===== config.mk =====
export PLATFORM = asap7
export DESIGN_NAME = hs32_mem_arbiter
export DESIGN_NICKNAME = d
export VERILOG_FILES = /design/src/rtl/hs32_pkg.sv /design/src/rtl/hs32_mem_arbiter.sv
export SDC_FILE = /design/constraint.sdc
export NUM_CORES = 1
export LEC_CHECK = 0
export BUFFER_PORTS_ARGS = -buffer_cell BUFx2_ASAP7_75t_R
export CAP_MARGIN = 20
export CORE_AREA = 2.5 2.5 18.7 18.9
export CORNER = BC
export CTS_BUF_LIST = BUFx16f_ASAP7_75t_R
export CTS_CLUSTER_SIZE = 25
export DETAILED_ROUTE_END_ITERATION = 12
export DIE_AREA = 0 0 21.2 21.4
export GPL_TIMING_DRIVEN = 1
export PLACE_DENSITY_LB_ADDON = 0.3
export SYNTH_ARGS = -nofsm -noshare
export SYNTH_HDL_FRONTEND = slang
export SYNTH_SLANG_ARGS = --single-unit

===== constraint.sdc =====
# times in ps, capacitances in fF
create_clock -name clk -period 200 [get_ports clk]
set_input_delay 10 -clock clk [delete_from_list [all_inputs] [get_ports clk]]
set_output_delay 10 -clock clk [all_outputs]
set_load 5 [all_outputs]

===== src/rtl/hs32_pkg.sv =====
// Shared encodings for the hs32 memory arbiter: FSM states, transaction owner, default widths.
package hs32_pkg;

  localparam int ADDR_W_DEF = 32;

  typedef enum logic [1:0] {
    ST_IDLE = 2'd0,
    ST_BUS  = 2'd1,
    ST_RESP = 2'd2
  } state_e;

  typedef enum logic {
    OWN_FETCH = 1'b0,
    OWN_EXEC  = 1'b1
  } owner_e;

endpackage


===== src/rtl/hs32_mem_arbiter.sv =====
// Fetch/execute arbiter onto one word-wide memory bus; one transaction in flight, ack 3 cycles after request at zero wait.
// Memory stalls by holding m_rdy low (m_stb held); requesters stall by holding reqm until their one-cycle ack.
module hs32_mem_arbiter
  import hs32_pkg::*;
#(
  parameter int ADDR_W = ADDR_W_DEF,
  parameter bit FAIR   = 1'b1
) (
  input  logic              clk,
  input  logic              rstn,
  input  logic [ADDR_W-1:0] f_addr,
  input  logic              f_reqm,
  output logic [31:0]       f_dtr,
  output logic              f_ackm,
  input  logic              flush,
  input  logic [ADDR_W-1:0] x_addr,
  input  logic [31:0]       x_dtw,
  input  logic              x_rw,
  input  logic              x_reqm,
  output logic [31:0]       x_dtr,
  output logic              x_ackm,
  output logic [ADDR_W-1:0] m_addr,
  output logic [31:0]       m_dout,
  output logic              m_we,
  output logic              m_stb,
  input  logic [31:0]       m_din,
  input  logic              m_rdy
);

  state_e              state_q, state_d;
  owner_e              owner_q, owner_d;
  owner_e              last_grant_q, last_grant_d;
  logic                flush_pend_q, flush_pend_d;
  logic                m_stb_q, m_stb_d;
  logic                m_we_q, m_we_d;
  logic [ADDR_W-1:0]   m_addr_q, m_addr_d;
  logic [31:0]         m_dout_q, m_dout_d;
  logic                f_ack_q, f_ack_d;
  logic                x_ack_q, x_ack_d;
  logic [31:0]         f_dtr_q, f_dtr_d;
  logic [31:0]         x_dtr_q, x_dtr_d;
  logic                grant_exec;
  logic                fetch_dropped;

  always_comb begin
    state_d      = state_q;
    owner_d      = owner_q;
    last_grant_d = last_grant_q;
    flush_pend_d = flush_pend_q;
    m_stb_d      = m_stb_q;
    m_we_d       = m_we_q;
    m_addr_d     = m_addr_q;
    m_dout_d     = m_dout_q;
    f_ack_d      = f_ack_q;
    x_ack_d      = x_ack_q;
    f_dtr_d      = f_dtr_q;
    x_dtr_d      = x_dtr_q;
    grant_exec   = 1'b0;
    // A flush seen on the capture edge itself must also drop the response.
    fetch_dropped = flush_pend_q | flush;

    case (state_q)
      ST_IDLE: begin
        if (f_reqm || x_reqm) begin
          grant_exec   = x_reqm && (!f_reqm || !FAIR || (last_grant_q == OWN_FETCH));
          owner_d      = grant_exec ? OWN_EXEC : OWN_FETCH;
          last_grant_d = grant_exec ? OWN_EXEC : OWN_FETCH;
          m_addr_d     = grant_exec ? x_addr : f_addr;
          m_dout_d     = grant_exec ? x_dtw : 32'h0;
          m_we_d       = grant_exec & x_rw;
          m_stb_d      = 1'b1;
          state_d      = ST_BUS;
        end
      end
      ST_BUS: begin
        if (flush && (owner_q == OWN_FETCH)) flush_pend_d = 1'b1;
        if (m_rdy) begin
          m_stb_d = 1'b0;
          m_we_d  = 1'b0;
          state_d = ST_RESP;
          if (owner_q == OWN_EXEC) begin
            x_dtr_d = m_din;
            x_ack_d = 1'b1;
          end else if (!fetch_dropped) begin
            f_dtr_d = m_din;
            f_ack_d = 1'b1;
          end
        end
      end
      ST_RESP: begin
        f_ack_d      = 1'b0;
        x_ack_d      = 1'b0;
        flush_pend_d = 1'b0;
        state_d      = ST_IDLE;
      end
      default: begin
        state_d = ST_IDLE;
      end
    endcase
  end

  always_ff @(posedge clk or negedge rstn) begin
    if (!rstn) begin
      state_q      <= ST_IDLE;
      owner_q      <= OWN_FETCH;
      last_grant_q <= OWN_FETCH;
      flush_pend_q <= 1'b0;
      m_stb_q      <= 1'b0;
      m_we_q       <= 1'b0;
      m_addr_q     <= '0;
      m_dout_q     <= 32'h0;
      f_ack_q      <= 1'b0;
      x_ack_q      <= 1'b0;
      f_dtr_q      <= 32'h0;
      x_dtr_q      <= 32'h0;
    end else begin
      state_q      <= state_d;
      owner_q      <= owner_d;
      last_grant_q <= last_grant_d;
      flush_pend_q <= flush_pend_d;
      m_stb_q      <= m_stb_d;
      m_we_q       <= m_we_d;
      m_addr_q     <= m_addr_d;
      m_dout_q     <= m_dout_d;
      f_ack_q      <= f_ack_d;
      x_ack_q      <= x_ack_d;
      f_dtr_q      <= f_dtr_d;
      x_dtr_q      <= x_dtr_d;
    end
  end

  // Flush arriving during the ack cycle still suppresses the fetch ack.
  assign f_ackm = f_ack_q & ~flush;
  assign x_ackm = x_ack_q;
  assign f_dtr  = f_dtr_q;
  assign x_dtr  = x_dtr_q;
  assign m_stb  = m_stb_q;
  assign m_we   = m_we_q;
  assign m_addr = m_addr_q;
  assign m_dout = m_dout_q;

endmodule


=== Word-level counts from Yosys, hierarchy flattened ===
Cells that the tools add are included.
W data, S select, Z words.

* Input port bits: 135
* Output and inout bits: 132
* Word-level logic and storage cells: 61
* Flip-flop bits (word level): 136

* Equality and inequality tests: 8
* Reductions and logical operators: 16
* Multiplexer cells: 20
* Bitwise operators: 6

{| class="wikitable"
|+ Operators with widths
! kind !! number
|-
| $mux W32 || 2
|-
| $ne A2 B2 Y1 const B || 6
|-
| $mux W1 || 10
|-
| $pmux W1 S2 || 5
|-
| $reduce_and A3 Y1 || 3
|-
| $reduce_and A4 Y1 || 2
|-
| $reduce_and A2 Y1 || 3
|-
| $mux W2 || 2
|-
| $pmux W2 S2 || 1
|-
| $reduce_bool A2 Y1 || 2
|-
| $not A1 Y1 || 3
|-
| $and A1 B1 Y1 || 2
|-
| $eq A2 B1 Y1 const B || 1
|-
| $eq A2 B2 Y1 const B || 1
|-
| $logic_and A1 B1 Y1 || 2
|-
| $logic_not A2 Y1 || 1
|-
| $logic_or A1 B1 Y1 || 2
|-
| $logic_not A1 Y1 || 1
|-
| $or A1 B1 Y1 || 1
|}

=== Longest topological paths before layout ===
Gate-level depths: netlist (run 1).

* Depth in word-level cells: 6
* Depth in mapped cells: 6
* Depth with buffers taken out: 4

=== Worst setup path after synthesis (run 1) ===
No wires, ideal clock.

* Kind: register to register
* Start point: reg last_grant_q (netlist name)
* End point: reg f_dtr_q[22] (netlist: f_dtr[22])
* Buffers on the path: 2
* Slack: 26.4 ps
* Stages on the path, launching flop included: 7
* Setup time: 14.6 ps
* Data arrival time: 158.9 ps
* Period minus slack after synthesis: 173.6 ps
* Cell sequence: DFFASRHQNx1 -> NAND2x1 -> OR5x1 -> BUFx6f -> BUFx6f -> NAND2x1 -> OA21x2

{| class="wikitable"
|+ RTL lines
! item !! RTL line !! RTL
|-
| end signal: assignment || hs32_mem_arbiter.sv:127 || <nowiki>f_dtr_q <= f_dtr_d;</nowiki>
|-
| end: declaration || hs32_mem_arbiter.sv:40 || <nowiki>logic [31:0] f_dtr_q, f_dtr_d;</nowiki>
|}

=== Worst setup path in the final report (run 1) ===
* Start point: reg state_q[0]
* End point: reg x_dtr_q[11] (netlist: x_dtr[11])

* Longest elaborated chain between the ends: 2

{| class="wikitable"
|+ Ends and longest elaborated chain
! item !! RTL line !! RTL
|-
| start: declaration || hs32_mem_arbiter.sv:30 || <nowiki>state_e state_q, state_d;</nowiki>
|-
| start signal: assignment || hs32_mem_arbiter.sv:117 || <nowiki>state_q <= state_d;</nowiki>
|-
| $eq A2 B1 Y1 || hs32_mem_arbiter.sv:62 || <nowiki>case (state_q)</nowiki>
|-
| $reduce_and A3 Y1 (no source line) || -- ||
|-
| end signal: assignment || hs32_mem_arbiter.sv:128 || <nowiki>x_dtr_q <= x_dtr_d;</nowiki>
|-
| end: declaration || hs32_mem_arbiter.sv:41 || <nowiki>logic [31:0] x_dtr_q, x_dtr_d;</nowiki>
|}

No other way between the ends.
A chain may end at the register's enable or synchronous reset.

==> metrics.md, run 1 <==
| Metric | Value |
|---|---|
| Register area share after synthesis | `57.3%` |
| Vias per std cell | `5.76` |
| CTS buffer count | `17` |
| Worst setup path category | `flop to flop` |
| Area Overhead vs Synth | `68.1%` |
| Util after Layout | `57.8%` |
| CP Data Required Time | `234 ps` |
| Vias in the first global route | `7422` |
| Fin. max-slew vios | `0` |
| Fin Hold WS | `-1.17 ps` |
| Achievable frequency | `approximately 5000 MHz` |
| Initial drt markers | `~230` |
| Worst slew margin | `between 50% and 60%` |
| First-pass GRT wire length | `4180 um` |
| Final #Nets | `1478` |
| Min-Delay Startpoint | `flush` |
| Leak | `76.2 nW` |
| Synthesized flop and latch total | `136` |
| Power Density | `about 46000 nW/um^2` |
| Clock buffer depth | `2` |
| # port buffers | `266` |
| Placed inst area | `118 sq um` |
| Mapped Area | `89.9 sq um` |
| Synth Area per Inst | `0.152 sq um` |
| Slowest CP cell | `DFFASRHQNx1` |
| Worst Path Max Fanout | `between 40 and 50` |
| Grt total ovfl | `0` |
| Tmin final | `~200 ps` |
| Worst Max-Slew Pin Slew | `between 100 and 150 ps` |
| Vias | `8495` |
| DRT M2 WL | `1020 um` |
| # rows | `60` |
| DR top layer | `M5` |
| Die Y | `around 21 um` |
| Synth warnings | `1` |
| GPL Wtd Cong | `roughly 0.53` |
| CTS tree | `built` |
| # fillers | `between 1000 and 1500` |
| Max VDD drop | `20.4 mV` |
| Max cap viols | `0` |
| Wire length on M3 | `approximately 1300 um` |
| Initial Util | `34.4%` |
| Max incr delay on CP | `roughly 48 ps` |
| Sink Count | `136` |
| Post-synth cell types | `19` |
| Overall routing resource usage | `a little over 7%` |
| DR pass1 iterations | `4` |
| Reg clk slew, reported paths | `just under 10 ps` |
| Min-delay worst type | `primary input to flop` |
| Number of hold violations in the final report | `1` |
| Fin area | `around 150 sq um` |
| # DRC | `0` |
| Status | `complete, but fails checks` |
| Critical path arrival | `approximately 230 ps` |
| Die W | `21.2 um` |
| CORE AREA | `262 sq um` |
| Ratio of cells with drive above 1 in the final layout | `about 54%` |
| H-tree depth | `4` |
| Synthesized instance count | `590` |
| Root Buffer | `BUFx16f` |
| Final Setup Violations | `0` |
| Worst-Skew Late Latency | `53 ps` |
| DRT Wirelength | `2980 um` |
| Die Footprint | `454 sq um` |
| # IOs | `267` |
| M4 Routed Length | `483 um` |
| Fin worst setup slack | `1.05 ps` |
| N_diodes | `0` |
| CP startpoint | `state_q[0]$_DFFE_PN0P_` |
| CP endpoint kind | `flop` |
| Startpoint types | `flop` |
| Fin crit share | `99.5%` |
| Mean routed wirelength per cell | `2.02 um` |
| CP cell instances | `BUFx3 -> OR4x2 -> BUFx10 -> NAND2x1 -> OA21x2 -> BUFx2` |
| Total power | `0.00694 W` |
| Final ANT Viol Nets | `0` |
| Fin Clk Skew | `12.0 ps` |
| R2r startpoint | `state_q[0]$_DFFE_PN0P_` |
| Largest net degree at the start of global routing | `51` |
| Post-Place Setup Slack | `between 20 and 25 ps` |
| Setup_tns | `0 ps` |
| Failing checks | `negative hold slack` |
| Post-DP HPWL | `a little over 2000 um` |
==> synthesized netlist by cell type <==
cell,number,area (sq um)
AND2x2,3,0.262
AND3x1,2,0.175
AO21x1,2,0.175
AO32x1,33,3.85
AOI21x1,32,3.73
AOI22x1,32,4.67
BUFx2,23,1.68
BUFx3,12,1.05
BUFx6f,3,0.437
DFFASRHQNx1,136,51.6
INVx1,138,6.04
NAND2x1,98,8.57
NOR2x1,1,0.0875
OA21x2,66,6.74
OAI21x1,5,0.583
OR3x1,1,0.0875
OR4x1,1,0.102
OR5x1,1,0.117
TIEHIx1,1,0.0437
==> routing by layer <==
metal / GRT usage (%) / vias to the layer above
M7: 0 / -
M6: 0 / 0
M5: 2.95 / 0
M4: 5.52 / 133
M3: 12.9 / 625
M2: 14.7 / 4487
M1: - / 3250
==> kinds of logic after synthesis <==
kind of cell	count (synthesis)	synth area share, %
and+or+nand+nor	107	10.5
DFF	136	57.3
AOI/OAI and AO/OA	170	21.9
other	1	0.0486
buffers and inverters	176	10.2
==> worst paths after layout <==
check                                           end  slack (ps)  cells past startpoint
hold / removal             flush_pend_q$_DFFE_PN0P_          -1                      4
setup reg to reg              x_dtr[11]$_DFFE_PN0P_           1                      6
min in group asynchronous     x_dtr[15]$_DFFE_PN0P_           2                      4
hold reg to reg                   m_stb$_DFFE_PN0P_          39                      1
setup / recovery              x_dtr[11]$_DFFE_PN0P_           1                      6
max in group asynchronous     m_addr[1]$_DFFE_PN0P_         131                      4
==> cell usage in the layout, fill, tap and decap left out, drive strengths merged <==
master and count:
TIEHI 136, AO21 2, OR5 1, BUF 654
OR4 1, NAND2 98, INV 152, OR3 1
OA21 66, CKINVDC 1, AND3 2, OAI21 5
AND2 3, AOI22 32, NOR2 1, AO32 33
DFFASRHQN 136, AOI21 32
==> worst max-delay path, delay by kind of cell, from the launching register on <==
kind                   cells  cell delay, ps
buffers and inverters      3              54
DFF                        1              48
AOI/OAI and AO/OA          1              17
and+or+nand+nor            2              51
==> flip-flops by register name (all words and copies together) (netlist names) <==
signal / cells
f_ack_q: 1
f_dtr: 32
flush_pend_q: 1
last_grant_q: 1
m_addr: 32
m_dout: 32
m_stb: 1
m_we: 1
state_q: 2
x_ackm: 1
x_dtr: 32
==> where the power goes <==
part	total [W]	internal (W)	switching [W]
combinational	0.00350	0.00156	0.00194
clock	0.00134	0.000821	0.000521
sequential	0.00210	0.00177	0.000325
==> layout make-up <==
type / instances / area [sq um] / share of cell area (%)
sequential: 136 / 51.6 / 34.1
timing repair buffer: 637 / 48.0 / 31.8
multi-input combinational: 277 / 29.2 / 19.3
inverter: 138 / 6.04 / 3.99
tie: 136 / 5.95 / 3.93
clock buffer: 17 / 5.45 / 3.61
tap: 120 / 3.50 / 2.31
clock inverter: 15 / 1.46 / 0.964
==> metrics by stage <==
step           hold WS, ps  cells
6_report             -1.17   1476
5_1_grt              0.356   1476
4_1_cts              -25.4   1351
3_5_place_dp          24.8   1093
3_3_place_gp          24.5   1093
2_1_floorplan        -6.90    725
==> what timing repair did <==
item	4_1_cts	5_1_grt
gates resized for setup	0	4
hold endpoints to repair	166	92
setup endpoints to repair	0	21
setup buffers	0	3
hold buffers	226	121
Power figures use the tool's default switching activity.
==> inputs of run 2 (changes only) <==
==> constraint.sdc (replaced) <==
# times in ps, capacitances in fF
create_clock -name clk -period 200 [get_ports clk]
set_input_delay 40 -clock clk [delete_from_list [all_inputs] [get_ports clk]]
set_output_delay 40 -clock clk [all_outputs]
set_load 5 [all_outputs]
==> run 2 against run 1 <==
  * The run now ends clean
  * Critical path depth decreased by 1
  * Register-to-register slack improved by 12 ps
  * Global-route usage decreased by 0.59 points
  * Routed wire length decreased by 14%
  * Worst hold slack improved by 7.4 ps
  * Largest power group unchanged
==> metrics.md, run 2 (synthesis results as in run 1) <==
| Metric | Value |
|---|---|
| Startpoint types | `flop (unchanged)` |
| Fin Clk Skew | `7.49 ps (was 12.0 ps)` |
| R2r setup slk | `13 ps (was 1 ps)` |
| N_diodes | `0 (unchanged)` |
| R2R cell count | `5 (was 6)` |
| Die Y | `21.4 um (unchanged)` |
| Fin worst setup slack | `13.0 ps (was 1.05 ps)` |
| Worst Path Max Fanout | `28 (was 46)` |
| Placed inst area | `118 sq um (about the same)` |
| Hold path cells | `3 (was 4)` |
| Post_cts resized | `0 (unchanged)` |
| Overall routing resource usage | `6.67% (was 7.26%)` |
| RSZ-0062 raised after global routing | `no` |
| Root Buffer | `BUFx16f (unchanged)` |
| CTS tree | `built (unchanged)` |
| Fin crit share | `93.5% (was 99.5%)` |
| Post-Place Setup Slack | `20.5 ps (was 20.2 ps)` |
| GPL Wtd Cong | `0.524 (was 0.525)` |
| Critical path arrival | `217 ps (was 233 ps)` |
| Vias | `6749 (was 8495)` |
| Area Overhead vs Synth | `39.4% (was 68.1%)` |
| Number of hold violations in the final report | `0 (was 1)` |
| Worst slew margin | `69.7% (was 56.3%)` |
| Initial Util | `34.4% (unchanged)` |
| Placed Cells | `1091 (was 1093)` |
| # port buffers | `266 (unchanged)` |
| Vias in the first global route | `6160 (was 7422)` |
| Die Footprint | `454 sq um (unchanged)` |
| Tmin final | `187 ps (was 199 ps)` |
| H-tree depth | `4 (unchanged)` |
| Commonest non-fill, non-tap cell in the layout | `BUFx2 (unchanged)` |
| Leak | `59.8 nW (was 76.2 nW)` |
| Final ANT Viol Nets | `0 (unchanged)` |
| Reg clk slew, reported paths | `10 ps (about the same)` |
| Power Density | `51000 nW/um^2 (was 45900 nW/um^2)` |
| CP Data Required Time | `230 ps (was 234 ps)` |
| DRT Wirelength | `2560 um (was 2980 um)` |
| Setup_tns | `0 ps (unchanged)` |
| # rows | `60 (unchanged)` |
| Max cap viols | `0 (unchanged)` |
| Clock buffer depth | `2 (unchanged)` |
| Status | `complete, no violations (was complete, but fails checks)` |
| Worst-Skew Late Latency | `49 ps (was 53 ps)` |
| Vias per std cell | `5.99 (was 5.76)` |
| Max VDD drop | `19.2 mV (was 20.4 mV)` |
| Grt total ovfl | `0 (unchanged)` |
| Fin. max-slew vios | `0 (unchanged)` |
| Post-DP HPWL | `2010 um (was 2040 um)` |
| Largest net degree at the start of global routing | `51 (unchanged)` |
| Achievable frequency | `5350 MHz (was 5030 MHz)` |
| CP endpoint kind | `flop (unchanged)` |
| Sink Count | `136 (unchanged)` |
| Worst setup path category | `flop to flop (unchanged)` |
| Die W | `21.2 um (unchanged)` |
| Final Setup Violations | `0 (unchanged)` |
| Total power | `0.00640 W (was 0.00694 W)` |
| Fin area | `125 sq um (was 151 sq um)` |
| Mean routed wirelength per cell | `2.27 um (was 2.02 um)` |
| Min-delay worst type | `primary input to flop (unchanged)` |
| DR pass1 iterations | `4 (unchanged)` |
| Final #Nets | `1129 (was 1478)` |
| First-pass GRT wire length | `3760 um (was 4180 um)` |
| Ratio of cells with drive above 1 in the final layout | `38.7% (was 54.5%)` |
| Worst Max-Slew Pin Slew | `96.9 ps (was 140 ps)` |
| Most frequent cells in the layout | `BUFx2 (268), INVx1 (139), DFFASRHQNx1 (136), TIEHIx1 (136), NAND2x1 (98) (was BUFx2 (612), INVx1 (140), DFFASRHQNx1 (136), TIEHIx1 (136), NAND2x1 (97))` |
| Fin cells | `1127 (was 1476)` |
| # DRC | `0 (unchanged)` |
| CORE AREA | `262 sq um (unchanged)` |
| Initial drt markers | `187 (was 234)` |
| CTS buffer count | `17 (unchanged)` |
| # IOs | `267 (unchanged)` |
==> run 2: cell type report <==
class | count | area (sq um)
fillers | 1343 | 136
repair buffers | 288 | 22.3
clock buffers | 17 | 5.45
multi-input cells | 277 | 29.2
flip-flops and latches | 136 | 51.6
inverters | 138 | 6.04
tie cells | 136 | 5.95
well taps | 120 | 3.50
clock inverters | 15 | 1.46
==> run 2: power by group <==
| part | internal [W] | switching, W | total, W |
|---|---|---|---|
| registers | 0.00177 | 0.000317 | 0.00209 |
| logic | 0.00118 | 0.00179 | 0.00297 |
| clock network | 0.000818 | 0.000522 | 0.00134 |
==> run 2: final timing paths <==
check	start	end
worst min-delay path	x_addr[22]	m_addr[22]$_DFFE_PN0P_
worst min register to register	x_ackm$_DFFE_PN0P_	x_ackm$_DFFE_PN0P_
worst max-delay path	state_q[1]$_DFFE_PN0P_	f_dtr[7]$_DFFE_PN0P_
min in group asynchronous	rstn	x_dtr[15]$_DFFE_PN0P_
max in group asynchronous	rstn	state_q[0]$_DFFE_PN0P_
worst max register to register	state_q[1]$_DFFE_PN0P_	f_dtr[7]$_DFFE_PN0P_
==> run 2: metal layers <==
metal	wire length (um)	vias to the layer above	track usage, %
M5	197	2	3.34
M3	1000	486	10.6
M6	0	2	0
M7	0	-	0
M2	878	3565	13.2
M4	478	142	6.37
M1	-	2552	-
==> run 2: stage by stage <==
stage / hold slack [ps] / util (%)
after CTS: 0.0282 / 47.8
after floorplan: 23.1 / -
final: 6.18 / 47.9
after global routing: 0.406 / 47.9
after detailed placement: 38.3 / 45.2
after global placement: 38.0 / 45.2
==> run 2: critical path: stages, from the launching register on <==
cell and delay, ps:
DFFASRHQNx1 47, INVx1 15, OR5x2 39, BUFx6f 20, NAND2x1 15, OA21x2 17
==> run 2: what timing repair did <==
item | 4_1_cts | 5_1_grt
endpoints found under the hold margin | 0 | 7
setup buffers | 0 | 1
setup endpoints to repair | 0 | 3
hold buffers | 0 | 3
==> inputs of run 3 (changes only) <==
MAX_ROUTING_LAYER = M5   (was not set)
REMOVE_ABC_BUFFERS = 1   (was not set)
==> run 3 against run 2 <==
  * Via count is 1.9% higher
  * Setup slack worse by 3.9 ps
  * Sequential power hardly changed
  * Non-clock buffer count is 13 higher
  * Worst hold slack worse by 6.0 ps
  * Power is 0.17% higher
  * First-iteration DRC count is 18% lower
==> metrics.md, run 3 (synthesis results as in run 1) <==
| Metric | Value |
|---|---|
| Status | `complete, no violations (unchanged)` |
| # DRC | `0 (unchanged)` |
| Grt total ovfl | `0 (unchanged)` |
| Sw Share | `41.3% (was 41.1%)` |
| Overall routing resource usage | `9.00% (was 6.67%)` |
| Slowest CP cell | `DFFASRHQNx1 (unchanged)` |
| Post_cts resized | `0 (unchanged)` |
| DRT M2 WL | `968 um (was 878 um)` |
| Achievable frequency | `5240 MHz (was 5350 MHz)` |
| Fin area | `126 sq um (was 125 sq um)` |
| Largest net degree at the start of global routing | `36 (was 51)` |
| CTS Hold Bufs | `0 (unchanged)` |
| Worst Max-Slew Pin Slew | `101 ps (was 96.9 ps)` |
| Max incr delay on CP | `48 ps (was 47 ps)` |
| Comb power frac | `46.3% (was 46.4%)` |
| Ratio of cells with drive above 1 in the final layout | `39.5% (was 38.7%)` |
| CP endpoint kind | `flop (unchanged)` |
| Most frequent cells in the layout | `BUFx2 (275), INVx1 (139), DFFASRHQNx1 (136), TIEHIx1 (136), NAND2x1 (98) (was BUFx2 (268), INVx1 (139), DFFASRHQNx1 (136), TIEHIx1 (136), NAND2x1 (98))` |
| Die Y | `21.4 um (unchanged)` |
| Critical path arrival | `220 ps (was 217 ps)` |
| Vias | `6877 (was 6749)` |
| M4 usage | `6.24% (was 6.37%)` |
| Final Setup Violations | `0 (unchanged)` |
| GRT Max-Usage Layer | `M2 (unchanged)` |
| Flop pwr share | `32.7% (was 32.6%)` |
| # IOs | `267 (unchanged)` |
| Reg clk slew, reported paths | `11 ps (was 10 ps)` |
| Die W | `21.2 um (unchanged)` |
| CP cell instances | `INVx1 -> OR4x2 -> BUFx6f -> NAND2x1 -> OA21x2 (was INVx1 -> OR5x2 -> BUFx6f -> NAND2x1 -> OA21x2)` |
| Hold path cells | `2 (was 3)` |
| CP delay by family, top | `simple AND/OR/NAND/NOR gates (unchanged)` |
| Worst Path Max Fanout | `29 (was 28)` |
| M4 Routed Length | `511 um (was 478 um)` |
| Max VDD drop | `16.9 mV (was 19.2 mV)` |
| Initial Util | `34.4% (unchanged)` |
| Fin cells | `1140 (was 1127)` |
| N_diodes | `0 (unchanged)` |
| GPL Wtd Cong | `0.582 (was 0.524)` |
| Commonest non-fill, non-tap cell in the layout | `BUFx2 (unchanged)` |
| R2R cell count | `5 (unchanged)` |
| Tmin final | `191 ps (was 187 ps)` |
| Max cap viols | `0 (unchanged)` |
| Worst setup path category | `flop to flop (unchanged)` |
| Number of hold violations in the final report | `0 (unchanged)` |
| Initial drt markers | `153 (was 187)` |
| # port buffers | `266 (unchanged)` |
| Startpoint types | `flop (unchanged)` |
| Power Density | `50700 nW/um^2 (was 51000 nW/um^2)` |
| CP Data Required Time | `229 ps (was 230 ps)` |
| Fin. max-slew vios | `0 (unchanged)` |
| Post-Place Setup Slack | `19.8 ps (was 20.5 ps)` |
| Final #Nets | `1142 (was 1129)` |
| CTS tree | `built (unchanged)` |
| Sink Count | `136 (unchanged)` |
| H-tree depth | `4 (unchanged)` |
| Net switching power | `0.00265 W (was 0.00263 W)` |
| Post-DP HPWL | `2110 um (was 2010 um)` |
| Fin Clk Skew | `9.00 ps (was 7.49 ps)` |
| Worst-Skew Late Latency | `49 ps (about the same)` |
| Post-CTS setup buffers | `0 (unchanged)` |
| Clock buffer depth | `2 (unchanged)` |
| Wire length on M3 | `1010 um (was 1000 um)` |
| Die Footprint | `454 sq um (unchanged)` |
| CORE AREA | `262 sq um (unchanged)` |
| Leak | `60.1 nW (was 59.8 nW)` |
| M3 GRT Util | `10.8% (was 10.6%)` |
| Combined buffer and inverter count along the critical path | `2 (unchanged)` |
| Vias in the first global route | `6299 (was 6160)` |
| Cell depth of the worst setup path | `5 (unchanged)` |
| Fin Hold WS | `0.196 ps (was 6.18 ps)` |
| CTS buffer count | `17 (unchanged)` |
| Routing usage on M2 | `14.8% (was 13.2%)` |
| Worst slew margin | `68.3% (was 69.7%)` |
| Placed inst area | `118 sq um (about the same)` |
| Vias per std cell | `6.03 (was 5.99)` |
| Placed Cells | `1098 (was 1091)` |
| Final ANT Viol Nets | `0 (unchanged)` |
| Fin crit share | `95.5% (was 93.5%)` |
| Fin worst setup slack | `9.04 ps (was 13.0 ps)` |
| DRT Wirelength | `2660 um (was 2560 um)` |
| Int Power | `0.00376 W (was 0.00377 W)` |
| Mean routed wirelength per cell | `2.33 um (was 2.27 um)` |
| First-pass GRT wire length | `3920 um (was 3760 um)` |
| Area Overhead vs Synth | `40.4% (was 39.4%)` |
| DR pass1 iterations | `4 (unchanged)` |
| RSZ-0062 raised after global routing | `no (unchanged)` |
| Root Buffer | `BUFx16f (unchanged)` |
| Util after Layout | `48.3% (was 47.9%)` |
| # rows | `60 (unchanged)` |
| Min-delay worst type | `primary input to flop (unchanged)` |
| Clock share of power | `21.0% (about the same)` |
## run 3: cell count changes in the layout (fill, tap and decap cells not counted), sizes merged
| cell | change |
|---|---|
| CKINVDC | +1 |
| INV | -1 |
| BUF | +13 |
## run 3: through the flow
| step | total power [W] | TNS [ps] |
|---|---|---|
| 2_1_floorplan | 0.00440 | -19098 |
| 3_5_place_dp | 0.00511 | 0 |
| 5_1_grt | 0.00664 | 0 |
| 4_1_cts | 0.00646 | 0 |
| 3_3_place_gp | 0.00509 | 0 |
| 6_report | 0.00641 | 0 |
## run 3: final timing paths
path	start	end	slack, ps
worst min register to register	m_addr[26]$_DFFE_PN0P_	m_addr[26]$_DFFE_PN0P_	39
worst max register to register	state_q[1]$_DFFE_PN0P_	x_dtr[7]$_DFFE_PN0P_	9
worst max-delay path	state_q[1]$_DFFE_PN0P_	x_dtr[7]$_DFFE_PN0P_	9
min in group asynchronous	rstn	m_addr[3]$_DFFE_PN0P_	9
worst min-delay path	x_dtw[3]	m_dout[3]$_DFFE_PN0P_	0.2
max in group asynchronous	rstn	m_dout[25]$_DFFE_PN0P_	118
## run 3: power groups by stage
stage / logic [W] / clock network (W) / registers (W)
4_1_cts: 0.00300 / 0.00136 / 0.00210
3_5_place_dp: 0.00299 / 0 / 0.00211
2_1_floorplan: 0.00232 / 0 / 0.00208
6_report: 0.00296 / 0.00135 / 0.00210
3_3_place_gp: 0.00298 / 0 / 0.00212
5_1_grt: 0.00312 / 0.00140 / 0.00212
## run 3: worst reg2reg max path: cells and delay by family, from the launching register on
kind            cells  stage delay [ps]
simple gates        2               70
flops               1               48
buf+inv             2               37
compound gates      1               17
## run 3: layout make-up
cell class              count  area, sq um
clock buffers              17         5.45
clock inverters            15         1.65
fillers                  1416          135
inverters                 138         6.04
multi-input cells         277         29.2
flip-flops and latches    136         51.6
well taps                 120         3.50
tie cells                 136         5.95
repair buffers            301         23.0
## run 3: routing by layer
metal  share of wire [%]  vias up
M7                     0        -
M6                     0        0
M5                   6.6        0
M4                    19      122
M3                    38      530
M2                    36     3647
M1                     -     2578
